==> config.mk <==
export PLATFORM = asap7
export DESIGN_NAME = muldiv_unit
export DESIGN_NICKNAME = d
export VERILOG_FILES = /design/src/rtl/muldiv_unit.sv
export SDC_FILE = /design/constraint.sdc
export NUM_CORES = 1
export LEC_CHECK = 0
export BUFFER_PORTS_ARGS = -buffer_cell BUFx4_ASAP7_75t_R
export CAP_MARGIN = 20
export CORE_MARGIN = 1
export CORE_UTILIZATION = 35
export CORNER = WC
export DETAILED_ROUTE_END_ITERATION = 10
export GPL_ROUTABILITY_DRIVEN = 0
export GPL_TIMING_DRIVEN = 0
export SYNTH_ARGS = -nofsm -noshare
export SYNTH_HDL_FRONTEND = slang
export SYNTH_SLANG_ARGS = --single-unit
==> constraint.sdc <==
# times in ps, capacitances in fF
create_clock -name clk -period 1510 [get_ports clk]
set_clock_uncertainty 20 [all_clocks]
set_input_delay 151 -clock clk [delete_from_list [all_inputs] [get_ports clk]]
set_output_delay 151 -clock clk [all_outputs]
set_load 10 [all_outputs]
==> src/rtl/muldiv_unit.sv <==
// Iterative RV32M multiply/divide unit: radix-2 shift-add multiply and restoring
// divide over shared hi/lo registers, with valid/ready request and response ports.
module muldiv_unit #(
  parameter int Width    = 32,
  parameter int TagWidth = 5
) (
  input  logic                clk,
  input  logic                rst,
  input  logic                in_valid,
  output logic                in_ready,
  input  logic [2:0]          op,
  input  logic [Width-1:0]    a,
  input  logic [Width-1:0]    b,
  input  logic [TagWidth-1:0] tag,
  input  logic                flush,
  output logic                out_valid,
  input  logic                out_ready,
  output logic [Width-1:0]    res,
  output logic [TagWidth-1:0] out_tag
);

  // Handshake: a request transfers on an edge where in_valid && in_ready && !flush;
  // a response transfers on an edge where out_valid && out_ready; flush wins over both.

  localparam int CntW = $clog2(Width) + 1;
  localparam logic [CntW-1:0]  LastIter = CntW'(Width - 1);
  localparam logic [Width-1:0] MinNeg   = {1'b1, {(Width-1){1'b0}}};

  typedef enum logic [1:0] {
    IDLE = 2'd0,
    BUSY = 2'd1,
    DONE = 2'd2
  } state_t;

  state_t state;
  state_t state_next;

  logic [CntW-1:0]  cnt;
  logic [2:0]       op_q;
  logic             neg_q;
  logic             special_q;
  logic [Width-1:0] hi;
  logic [Width-1:0] lo;
  logic [Width-1:0] dsr;

  // Request decode
  logic             accept;
  logic             is_div;
  logic             is_rem;
  logic             signed_a;
  logic             signed_b;
  logic             neg_a;
  logic             neg_b;
  logic [Width-1:0] mag_a;
  logic [Width-1:0] mag_b;
  logic             div_zero;
  logic             div_ovf;
  logic             special;
  logic [Width-1:0] special_val;
  logic             neg_res;

  always_comb begin
    accept   = in_valid && in_ready && !flush;
    is_div   = op[2];
    is_rem   = op[2] && op[1];
    signed_a = (op == 3'd1) || (op == 3'd2) || (op == 3'd4) || (op == 3'd6);
    signed_b = (op == 3'd1) || (op == 3'd4) || (op == 3'd6);
    neg_a    = signed_a && a[Width-1];
    neg_b    = signed_b && b[Width-1];
    mag_a    = neg_a ? -a : a;
    mag_b    = neg_b ? -b : b;
    div_zero = is_div && (b == '0);
    div_ovf  = is_div && !op[0] && (a == MinNeg) && (b == '1);
    special  = div_zero || div_ovf;
    if (div_zero) begin
      special_val = is_rem ? a : '1;
    end else begin
      special_val = is_rem ? '0 : a;
    end
    // Remainder takes the dividend's sign; quotient and products take the XOR.
    neg_res = is_rem ? neg_a : (neg_a ^ neg_b);
  end

  // One iteration step for each algorithm
  logic             mul_carry;
  logic [Width-1:0] mul_sum;
  logic [Width-1:0] mul_hi_next;
  logic [Width-1:0] mul_lo_next;
  logic [Width:0]   div_trial;
  logic [Width-1:0] div_hi_next;
  logic [Width-1:0] div_lo_next;

  always_comb begin
    {mul_carry, mul_sum} = {1'b0, hi} + (lo[0] ? {1'b0, dsr} : '0);
    mul_hi_next          = {mul_carry, mul_sum[Width-1:1]};
    mul_lo_next          = {mul_sum[0], lo[Width-1:1]};

    // hi < dsr always holds, so bit Width of the trial is exactly the borrow.
    div_trial   = {hi, lo[Width-1]} - {1'b0, dsr};
    div_hi_next = div_trial[Width] ? {hi[Width-2:0], lo[Width-1]} : div_trial[Width-1:0];
    div_lo_next = {lo[Width-2:0], ~div_trial[Width]};
  end

  // FSM: state register
  always_ff @(posedge clk or posedge rst) begin
    if (rst) begin
      state <= IDLE;
    end else begin
      state <= state_next;
    end
  end

  // FSM: next state
  always_comb begin
    state_next = state;
    if (flush) begin
      state_next = IDLE;
    end else begin
      case (state)
        IDLE: if (in_valid) state_next = special ? DONE : BUSY;
        BUSY: if (cnt == LastIter) state_next = DONE;
        DONE: if (out_ready) state_next = IDLE;
        default: state_next = IDLE;
      endcase
    end
  end

  // FSM: outputs
  always_comb begin
    in_ready  = (state == IDLE);
    out_valid = (state == DONE);
  end

  // Datapath registers
  always_ff @(posedge clk or posedge rst) begin
    if (rst) begin
      cnt       <= '0;
      op_q      <= '0;
      neg_q     <= 1'b0;
      special_q <= 1'b0;
      hi        <= '0;
      lo        <= '0;
      dsr       <= '0;
      out_tag   <= '0;
    end else if (accept) begin
      cnt       <= '0;
      op_q      <= op;
      neg_q     <= neg_res && !special;
      special_q <= special;
      hi        <= '0;
      lo        <= special ? special_val : mag_a;
      dsr       <= mag_b;
      out_tag   <= tag;
    end else if (state == BUSY && !flush) begin
      cnt <= cnt + CntW'(1);
      if (op_q[2]) begin
        hi <= div_hi_next;
        lo <= div_lo_next;
      end else begin
        hi <= mul_hi_next;
        lo <= mul_lo_next;
      end
    end
  end

  // Result path: sign correction of the magnitude result happens here.
  logic [2*Width-1:0] prod_mag;
  logic [2*Width-1:0] prod_signed;
  logic [Width-1:0]   div_sel;
  logic [Width-1:0]   div_signed;

  always_comb begin
    prod_mag    = {hi, lo};
    prod_signed = neg_q ? -prod_mag : prod_mag;
    div_sel     = op_q[1] ? hi : lo;
    div_signed  = neg_q ? -div_sel : div_sel;
    if (special_q) begin
      res = lo;
    end else if (op_q[2]) begin
      res = div_signed;
    end else if (op_q == 3'd0) begin
      res = prod_signed[Width-1:0];
    end else begin
      res = prod_signed[2*Width-1:Width];
    end
  end

endmodule

==> Word-level counts from Yosys, hierarchy flattened <==
Index checks and enable logic that the tools add are counted.
{ "op_classes": {"reduce_logical": 25, "bitwise": 2, "n_mux": 29, "n_eq_ne": 12, "n_addsub": 7} }
{ "op_table": {"columns": ["cell", "count"], "rows": [
  ["32-bit two-way mux", 19],
  ["32-bit negation", 3],
  ["32-bit == test (second input constant)", 2],
  ["64-bit two-way mux", 1],
  ["64-bit negation", 1],
  ["32-bit by 32-bit adder with 33-bit output", 1],
  ["33-bit by 32-bit subtractor with 33-bit output", 1],
  ["32-bit zero test", 1],
  ["6-bit two-way mux", 2],
  ["1-bit logical AND", 11],
  ["2-bit two-way mux", 5],
  ["6-bit by 1-bit adder with 6-bit output (second input constant)", 1],
  ["3-bit == test (second input constant)", 2],
  ["6-bit by 5-bit == test with 1-bit output (second input constant)", 1],
  ["1-bit logical OR", 6],
  ["3-bit by 2-bit != test with 1-bit output (second input constant)", 2],
  ["2-bit one-hot mux with 3 select lines", 1],
  ["3-bit by 1-bit == test with 1-bit output (second input constant)", 1],
  ["3-bit by 2-bit == test with 1-bit output (second input constant)", 1],
  ["1-bit zero test", 3],
  ["3-bit zero test", 1],
  ["3-bit != test (second input constant)", 1],
  ["3-bit AND reduction", 1],
  ["2-bit by 1-bit == test with 1-bit output (second input constant)", 1],
  ["other kinds (6)", 6]
]} }
{ "word_totals": {"reg_bits": 114, "wordCells": 84, "output_inout_bits": 39} }

==> Depth between registers and ports, before layout <==
Gate-level depths: netlist of the first run.
{ "depth": {"depth_word": 9, "mapped_depth": 17, "depth_no_buf": 13} }

==> Least setup slack after synthesis of the first run <==
OpenSTA, ideal clock, no wires.
{ "synth_path": {"kind": "register to register", "from": "reg lo[0]", "to": "reg hi[25]", "stages_incl_launch_ff": 18, "setup_slack_ps": 574.9, "path_buffers": 6, "arrival_time_ps": 901.4, "period_less_slack_ps": 935.1, "t_required_ps": 1476.2, "path_cell_list": "DFFASRHQNx1 BUFx2 BUFx2 BUFx2 BUFx2 BUFx2 BUFx2 OR2x2 FAx1 NAND2x1 OA22x2 OA211x2 OR5x1 AND4x1 NOR2x1 AO22x1 XOR2x2 AO222x2"} }
{ "synth_via": {"elab_chain_len": 5} }
{ "synth_lines": {"columns": ["item", "line_no", "source"], "rows": [
  ["from (decl)", "43", "logic [Width-1:0] lo;"],
  ["from (signal assigned)", "151", "lo <= special ? special_val : mag_a;"],
  ["from (signal assigned)", "158", "lo <= div_lo_next;"],
  ["from (signal assigned)", "161", "lo <= mul_lo_next;"],
  ["32-bit two-way mux", "94", "{mul_carry, mul_sum} = {1'b0, hi} + (lo[0] ? {1'b0, dsr} : '0);"],
  ["32-bit by 32-bit adder with 33-bit output", "94", null],
  ["32-bit two-way mux", "156", "if (op_q[2]) begin"],
  ["32-bit two-way mux", "154", "end else if (state == BUSY && !flush) begin"],
  ["32-bit two-way mux", "145", "end else if (accept) begin"],
  ["to (signal assigned)", "157", "hi <= div_hi_next;"],
  ["to (signal assigned)", "160", "hi <= mul_hi_next;"],
  ["to (decl)", "42", "logic [Width-1:0] hi;"]
]} }
No other way between the ends. The select of a mux whose other input is x is not followed.
A chain may end at the register's enable or synchronous reset.

==> Final worst setup path of the first run <==
{ "layout_path": {"from": "reg lo[0]", "to": "out res[31]"} }
{ "layout_via": {"elab_chain_len": 5, "elab_cells_between_ends": 8, "classes_between": "add/sub: 2; mux: 6"} }
{ "layout_lines": {"columns": ["item", "line_no", "source"], "rows": [
  ["64-bit negation / 32-bit two-way mux (equally long branches)", "174, 175", null],
  ["64-bit two-way mux / 32-bit negation (equally long branches)", "174, 176", null],
  ["32-bit two-way mux (on tied branches)", "181, 176", null],
  ["32-bit two-way mux *", "179", "end else if (op_q[2]) begin"],
  ["32-bit two-way mux *", "177", "if (special_q) begin"],
  ["to (decl)", "18", "output logic [Width-1:0] res,"]
]} }
Every way passes the cells marked *; elsewhere a longest branch is shown, timed or not.

==> flow_summary.yaml, run 1 <==
detailed_routing:
  dr_total_vias: 24400
  wirelength_um: 9310
  dr.pass1.iters: 5
  wire_per_inst_um: 3.35
  vias_per_cell: 8.80
  antenna_left: 0
  m2_length_um: 3400
  remaining_drc_errors: 0
  route.m4.wl_um: 1160
  m3_length_um: 4490
  drtIter0Drc: 580
pwr:
  vdd_ir_drop_max_mv: 1.28
  total_power_w: 0.00117
  p_per_area_mw_per_mm2: 3940
  p_leak_nw: 3480
yosys:
  seq_area_frac_synth_pct: 16.4
  ys_types: 41
  synth-main-ff-cell: "DFFASRHQNx1"
  ys_warn_count: 1
  synthArstFlopShare_pct: 100
  syn_inst: 2263
  ys_ff_latch: 114
  synth_area_per_cell_um2: 0.117
  synth_area_um2: 264
outcome:
  status: "finished, final reports clean"
cts:
  cts_buffers: 17
  clockRootBuffer: "BUFx8"
  postCtsSetupRepairBufs: 0
  clock_path_buffers: 2
  htree_levels: 4
  path_clk_slew_ps: 20
  clk_latency_ps: 128
  postCtsHoldBufs: 0
  cts_tree: "built"
  cts_resized: 0
  clkSinkCount: 114
setup_path:
  critPathMaxFanout: 10
  crit_required_ps: 1339
  path_delay_family: "simple AND/OR/NAND/NOR gates"
  crit_chain: "BUFx2 > BUFx2 > AND3x1 > AO21x1 > AND4x1 > AND5x1 > AND4x1 > AND4x1 > OAI21x1 > AO32x1 > OR3x1 > OAI21x1 > BUFx4"
  worst-setup-path-type: "flip-flop to primary output"
  critPathLaunchType: "flip-flop"
  path_buf_inv: 3
  cp_common_cell: "AND4x1"
  critPathArrivalTime_ps: 959
  end_kind: "primary output"
  critPathSlowestCell: "AND5x1"
  critPathMaxStageDelay_ps: 95
  rrSetupSlack_ps: 381
sta:
  maxSlewHeadroom_pct: 48.7
  report.final.slew_viol_count: 0
  setup_viol: 0
  worst_slew_pin_slew_ps: 164
  hold_viol: 0
  setup_slack_ps: 380
  grt_setup_unrepaired: "false"
  period_share_pct: 74.8
  post-route-min-period_ps: 1130
  fmax_mhz: 885
  tns_ps: 0
floorplanning:
  start_util_pct: 35.3
  coreArea_um2: 748
  std_cell_rows: 101
  die_h_um: 29.5
  num_io_pins: 116
  die_area_um2: 868
  die_x_um: 29.5
min_path:
  hp-class: "primary input to async pin"
placement:
  portBuffers: 112
  dp.cells: 2744
  dpl.hpwl_um: 7470
  place_ws_ps: 414
final_layout:
  layout_common_cells: "265 x AO21x1, 198 x BUFx2, 192 x AND2x2"
  fin_cells: 2776
  areaGrowthSynthToFinish_pct: 12.4
  final_common_cell: "AO21x1"
  num-nets-final: 2589
  layout-drive-gt1-share_pct: 47.2
  post-route-util_pct: 39.7
  antenna_cells: 0
grt:
  grt_pass1_wl_um: 13100
  overflow: 0
  grt_util_all_layers_pct: 12.6
  grt_pass1_vias: 20800
  grt_max_degree: 37
job:
  maxCapViolCount: 0
area by class of cell:
class	count	area [µm²]
Tap cell	253	7.38
Inverter	122	5.38
Sequential cell	114	43.2
Tie cell	114	4.99
Fill cell	3785	451
Multi-Input combinational cell	1826	201
Timing Repair Buffer	115	12.4
Clock buffer	18	5.48
Clock inverter	14	2.54
Buffer	200	14.6
Yosys cell counts (75+ instances only):
master / n / area [µm²]
NAND2x1: 131 / 11.5
INVx1: 122 / 5.34
AND2x2: 192 / 16.8
XOR2x2: 75 / 12.0
AO21x1: 265 / 23.2
BUFx2: 198 / 14.4
AND3x1: 101 / 8.84
XNOR2x2: 189 / 30.3
NOR2x1: 80 / 7.00
OR3x1: 95 / 8.31
OA21x2: 167 / 17.0
DFFASRHQNx1: 114 / 43.2
report_power, final:
part           internal (W)  leakage, nW  switching [W]  total [W]
clock             0.0000663          145      0.0000438   0.000110
sequential         0.000104          268      0.0000236   0.000127
combinational      0.000441         3070       0.000488   0.000932
routing by layer:
| layer | share of wire [%] | track usage, % |
|---|---|---|
| M7 | 0 | 0 |
| M6 | 0.064 | 0 |
| M5 | 2.6 | 2.43 |
| M4 | 12 | 3.73 |
| M3 | 48 | 25.6 |
| M2 | 37 | 29.4 |
cell families (layout without fill, tap and decap cells):
logic type	count (synthesis)	in the layout	share of synthesized area, %
other	1	114	0.0166
and+or+nand+nor	772	772	26.5
AOI/OAI and AO/OA	757	757	31.8
xor gates and xnor gates	264	264	16.0
adders and majority gates	33	33	1.70
DFF	114	114	16.4
buffers and inverters	322	469	7.56
flip-flops by register name, indices dropped and copies added, names as in the netlist:
register and cells:
neg_q 1, state 2, hi 32, dsr 32
out_tag 5, op_q 3, special_q 1, cnt 6
lo 32
worst paths after layout:
check,cells after the start,to,start
min in group clk,3,lo[17],a[17]
max in group asynchronous,4,hi[20],rst
setup / recovery,13,res[31],lo[0]
setup reg to reg,17,hi[25],lo[0]
hold reg to reg,2,out_tag[1],out_tag[1]
hold / removal,2,out_tag[3],rst
metrics by stage:
| step | hold slack, ps | cell area [µm²] |
|---|---|---|
| floorplan | 83.7 | 269 |
| global placement | 87.1 | 288 |
| detailed placement | 86.4 | 289 |
| CTS | 26.8 | 297 |
| global route | 23.2 | 297 |
| finish | 31.2 | 297 |
Note: power is estimated with default switching activity, not from simulation.
==> run 2, diff against run 1 <==
clock period = 1010 ps   (was 1510 ps; I/O delays follow)
==> run 2 against run 1 <==
Against the previous run: clock power is 50% higher; setup slack lost 360 ps; hold slack worse by 6.8 ps; cell area up 0.36%; global-route usage hardly changed; routed wire length barely moved; non-clock buffer count up 8; critical endpoint is now hi[25].
==> flow_summary.yaml, run 2 (same netlist as run 1, synthesis figures left out) <==
detailed_routing:
  remaining_drc_errors: 0
  vias_per_cell: 8.70
  m3_length_um: 4500
  wirelength_um: 9310
  dr.pass1.iters: 5
  route.m4.wl_um: 1140
  antenna_left: 0
  wire_per_inst_um: 3.34
  dr_total_vias: 24200
  m2_length_um: 3430
  drtIter0Drc: 600
floorplanning:
  num_io_pins: 116
  die_area_um2: 868
  die_x_um: 29.5
  start_util_pct: 35.3
  std_cell_rows: 101
  coreArea_um2: 748
  die_h_um: 29.5
cts:
  path_clk_slew_ps: 20
  cts_buffers: 17
  cts_tree: "built"
  clkSinkCount: 114
  clock_path_buffers: 2
  clk_latency_ps: 129
  htree_levels: 4
  clockRootBuffer: "BUFx8"
final_layout:
  post-route-util_pct: 39.8
  reg_top3: "dsr x32, hi x32, lo x32"
  antenna_cells: 0
  num-nets-final: 2597
  layout-drive-gt1-share_pct: 47.6
  multi_input_area_um2: 201
  layout_common_cells: "265 x AO21x1, 198 x BUFx2, 192 x AND2x2"
  regArea_um2: 43.2
  final_common_cell: "AO21x1"
  fillers: 3780
  areaGrowthSynthToFinish_pct: 12.8
sta:
  fmax_mhz: 1010
  tns_ps: 0
  maxSlewHeadroom_pct: 50.3
  post-route-min-period_ps: 988
  setup_viol: 0
  period_share_pct: 97.8
  hold_viol: 0
  report.final.slew_viol_count: 0
  grt_setup_unrepaired: "false"
  worst_slew_pin_slew_ps: 159
setup_path:
  critPathLaunchType: "flip-flop"
  rrSetupSlack_ps: 22
  critPathSlowestCell: "DFFASRHQNx1"
  cp_common_cell: "BUFx3"
  critPathMaxStageDelay_ps: 84
  critPathMaxFanout: 19
  path_buf_inv: 5
  critPathArrivalTime_ps: 1071
  end_kind: "flip-flop"
  crit_chain: "BUFx2 > BUFx3 > BUFx3 > BUFx4f > BUFx3 > OR2x2 > FAx1 > NAND2x1 > OA22x2 > OA211x2 > OR5x1 > AND4x1 > NOR2x1 > AO22x1 > XOR2x2 > AO222x2"
  worst-setup-path-type: "flip-flop to flip-flop"
  crit_required_ps: 1094
  path_delay_family: "buffers and inverters"
pwr:
  p_per_area_mw_per_mm2: 5880
  p_int_w: 0.000916
  total_power_w: 0.00175
  vdd_ir_drop_max_mv: 1.99
  p_leak_nw: 3510
  p_switching_w: 0.000832
  comb_power_share_pct: 79.7
  p_seq_share_pct: 10.8
  clkPwrFrac_pct: 9.4
  p_sw_share_pct: 47.5
grt:
  grt_pass1_wl_um: 13100
  grt_pass1_vias: 20800
  grt_max_degree: 37
  grt_util_all_layers_pct: 12.6
  overflow: 0
min_path:
  hp-class: "primary input to flip-flop"
outcome:
  status: "finished, final reports clean"
job:
  maxCapViolCount: 0
placement:
  portBuffers: 112
  dpl.hpwl_um: 7470
## run 2: worst reg2reg max path: stages, from the launching register on
cell and delay [ps]:
DFFASRHQNx1 84, BUFx2 52, BUFx3 61, BUFx3 61, BUFx4f 61, BUFx3 69, OR2x2 57, FAx1 59
NAND2x1 31, OA22x2 50, OA211x2 68, OR5x1 82, AND4x1 36, NOR2x1 32, AO22x1 43, XOR2x2 43
AO222x2 59
## run 2: through the flow
step	area (µm²)	worst slack (ps)	instances	hold WS, ps
6_report	298	22.3	2784	24.5
5_1_grt	298	2.19	2784	17.8
4_1_cts	297	0.0228	2781	2.68
3_5_place_dp	289	-85.5	2744	86.4
3_3_place_gp	288	-83.7	2741	87.1
2_1_floorplan	269	74.9	2376	80.9
## run 2: power groups by stage
| stage | combinational (W) | clock (W) | sequential (W) |
|---|---|---|---|
| 2_1_floorplan | 0.00114 | 0 | 0.000184 |
| 3_3_place_gp | 0.00136 | 0 | 0.000193 |
| 3_5_place_dp | 0.00137 | 0 | 0.000192 |
| 4_1_cts | 0.00137 | 0.000167 | 0.000190 |
| 5_1_grt | 0.00143 | 0.000171 | 0.000192 |
| 6_report | 0.00140 | 0.000165 | 0.000190 |
## run 2: metal layers
metal | part of all wire (%) | vias to the layer above | GRT usage, %
M7 | 0.021 | - | 0
M3 | 48 | 1978 | 25.6
M2 | 37 | 13600 | 29.5
M4 | 12 | 199 | 3.63
M6 | 0 | 2 | 0
M1 | - | 8413 | -
M5 | 2.6 | 2 | 2.43
## run 2: worst paths after layout
path                               to  depth (start not counted)       start
hold reg to reg            out_tag[1]                          2  out_tag[1]
hold / removal                 lo[17]                          4       a[17]
setup / recovery               hi[25]                         16       lo[0]
max in group asynchronous      hi[20]                          6         rst
min in group asynchronous      cnt[4]                          4         rst
setup reg to reg               hi[25]                         16       lo[0]
## run 2: layout make-up
type,instances,share of cell area (%)
multi-input combinational,1826,67.5
inverter,122,1.81
clock buffer,18,1.84
tie,114,1.67
tap,253,2.48
timing repair buffer,124,4.40
sequential,114,14.5
buffer,199,4.95
clock inverter,14,0.852
## run 2: repair_timing
item,4_1_cts,5_1_grt
hold buffers,4,1
resized for setup,8,9
endpoints found under the hold margin,15,2
setup endpoints to repair,18,7
pin swaps,0,2
setup buffers,2,2
==> run 3, diff against run 2 <==
BUFFER_PORTS_ARGS = default   (was -buffer_cell BUFx4_ASAP7_75t_R)
DONT_BUFFER_PORTS = 1   (was default)
==> run 3 against run 2 <==
Against the previous run: hold slack worse by 17 ps; global-route usage down 0.092 points; routed wire length down 0.57%; clock-buffer cell count unchanged; sequential share of layout area up 0.50 points; non-clock buffer count down 88; critical path type is now flip-flop to primary output.
==> flow_summary.yaml, run 3 (same netlist as run 1, synthesis figures left out) <==
setup_path:
  critPathArrivalTime_ps: 870
  end_kind: "primary output"
  path_buf_inv: 1
  critPathMaxFanout: 9
  path_delay_family: "simple AND/OR/NAND/NOR gates"
  crit_chain: "BUFx2 > AND2x2 > AO21x1 > AND4x2 > AND5x1 > AND4x1 > AND4x1 > OAI21x1 > AO32x1 > OR3x1 > OAI21x1"
  worst-setup-path-type: "flip-flop to primary output"
  critPathLaunchType: "flip-flop"
  critPathMaxStageDelay_ps: 96
  crit_required_ps: 889
  critPathSlowestCell: "DFFASRHQNx1"
floorplanning:
  die_h_um: 29.5
  coreArea_um2: 748
  die_area_um2: 868
  start_util_pct: 35.3
  die_x_um: 29.5
  num_io_pins: 116
  std_cell_rows: 101
pwr:
  total_power_w: 0.00170
  vdd_ir_drop_max_mv: 2.15
  p_per_area_mw_per_mm2: 5910
  p_leak_nw: 3340
detailed_routing:
  wire_per_inst_um: 3.43
  drtIter0Drc: 645
  m3_length_um: 4450
  route.m4.wl_um: 1270
  remaining_drc_errors: 0
  antenna_left: 0
  vias_per_cell: 8.93
  wirelength_um: 9260
  dr.pass1.iters: 4
  m2_length_um: 3250
  dr_total_vias: 24100
grt:
  grt_max_degree: 36
  grt_pass1_wl_um: 13000
  overflow: 0
  grt_pass1_vias: 20300
  grt_util_all_layers_pct: 12.5
final_layout:
  fillers: 3732
  post-route-util_pct: 38.5
  antenna_cells: 0
  areaGrowthSynthToFinish_pct: 9.04
  reg_top3: "dsr x32, hi x32, lo x32"
  multi_input_area_um2: 201
  layout_common_cells: "264 x AO21x1, 225 x BUFx2, 192 x AND2x2"
  final_common_cell: "AO21x1"
  regArea_um2: 43.2
  layout-drive-gt1-share_pct: 45.7
  num-nets-final: 2509
min_path:
  hp-class: "primary input to flip-flop"
placement:
  portBuffers: 0
  dpl.hpwl_um: 7410
  place_ws_ps: -87.2
sta:
  tns_ps: 0
  fmax_mhz: 1010
  period_share_pct: 98.1
  holdWs_ps: 7.04
  post-route-min-period_ps: 991
  setup_viol: 0
  grt_setup_unrepaired: "true"
  hold_viol: 0
  maxSlewHeadroom_pct: 17.0
  report.final.slew_viol_count: 0
  worst_slew_pin_slew_ps: 266
  setup_slack_ps: 19.1
job:
  maxCapViolCount: 0
outcome:
  status: "finished, final reports clean"
cts:
  clock_path_buffers: 2
  cts_tree: "built"
  cts_buffers: 17
  path_clk_slew_ps: 19
  htree_levels: 4
  clockRootBuffer: "BUFx8"
  clkSinkCount: 114
  clk_latency_ps: 123
## run 3: final timing paths
path	startpoint	endpoint	slack, ps	depth (start not counted)
max in group asynchronous	rst	hi[21]	847	5
max	hi[0]	res[31]	19	11
min	a[7]	lo[7]	7	3
max reg2reg	lo[0]	hi[25]	55	15
min reg2reg	cnt[1]	cnt[1]	89	2
min in group asynchronous	rst	out_tag[4]	20	4
## run 3: stage by stage
step | cell area [µm²] | instances
finish | 288 | 2696
global route | 288 | 2696
CTS | 287 | 2684
detailed placement | 277 | 2632
global placement | 276 | 2629
floorplan | 269 | 2376
## run 3: area by class of cell
type / instances / area share [%]
Multi-Input combinational cell: 1826 / 69.8
Clock inverter: 14 / 0.811
Tie cell: 114 / 1.73
Tap cell: 253 / 2.56
Inverter: 122 / 1.87
Clock buffer: 18 / 1.90
Timing Repair Buffer: 37 / 1.20
Buffer: 198 / 5.08
Sequential cell: 114 / 15.0
## run 3: what timing repair did
action,in CTS,in global routing
setup buffers,0,3
setup endpoints to repair,19,9
endpoints found under the hold margin,51,10
hold buffers,21,10
gates resized for setup,7,6
## run 3: report_power, final
group	switching, W	internal, W
combinational	0.000721	0.000621
sequential	0.0000355	0.000155
clock	0.0000660	0.0000991
## run 3: worst reg2reg max path, stage delays in order, from the launching register on
cell	delay, ps
DFFASRHQNx1	87
BUFx3	47
BUFx4f	59
BUFx3	87
BUFx3	68
OR2x2	60
FAx1	65
NAND2x1	33
OA22x2	52
OA211x2	69
OR5x1	82
AND4x1	36
NOR2x1	30
AO22x1	43
XOR2x2	43
AO222x2	59
## run 3: per-layer routing
layer	GRT usage (%)	share of wire, %
M7	0	0
M5	2.75	3.0
M2	28.3	35
M4	4.43	14
M6	0	0.065
M3	25.4	48
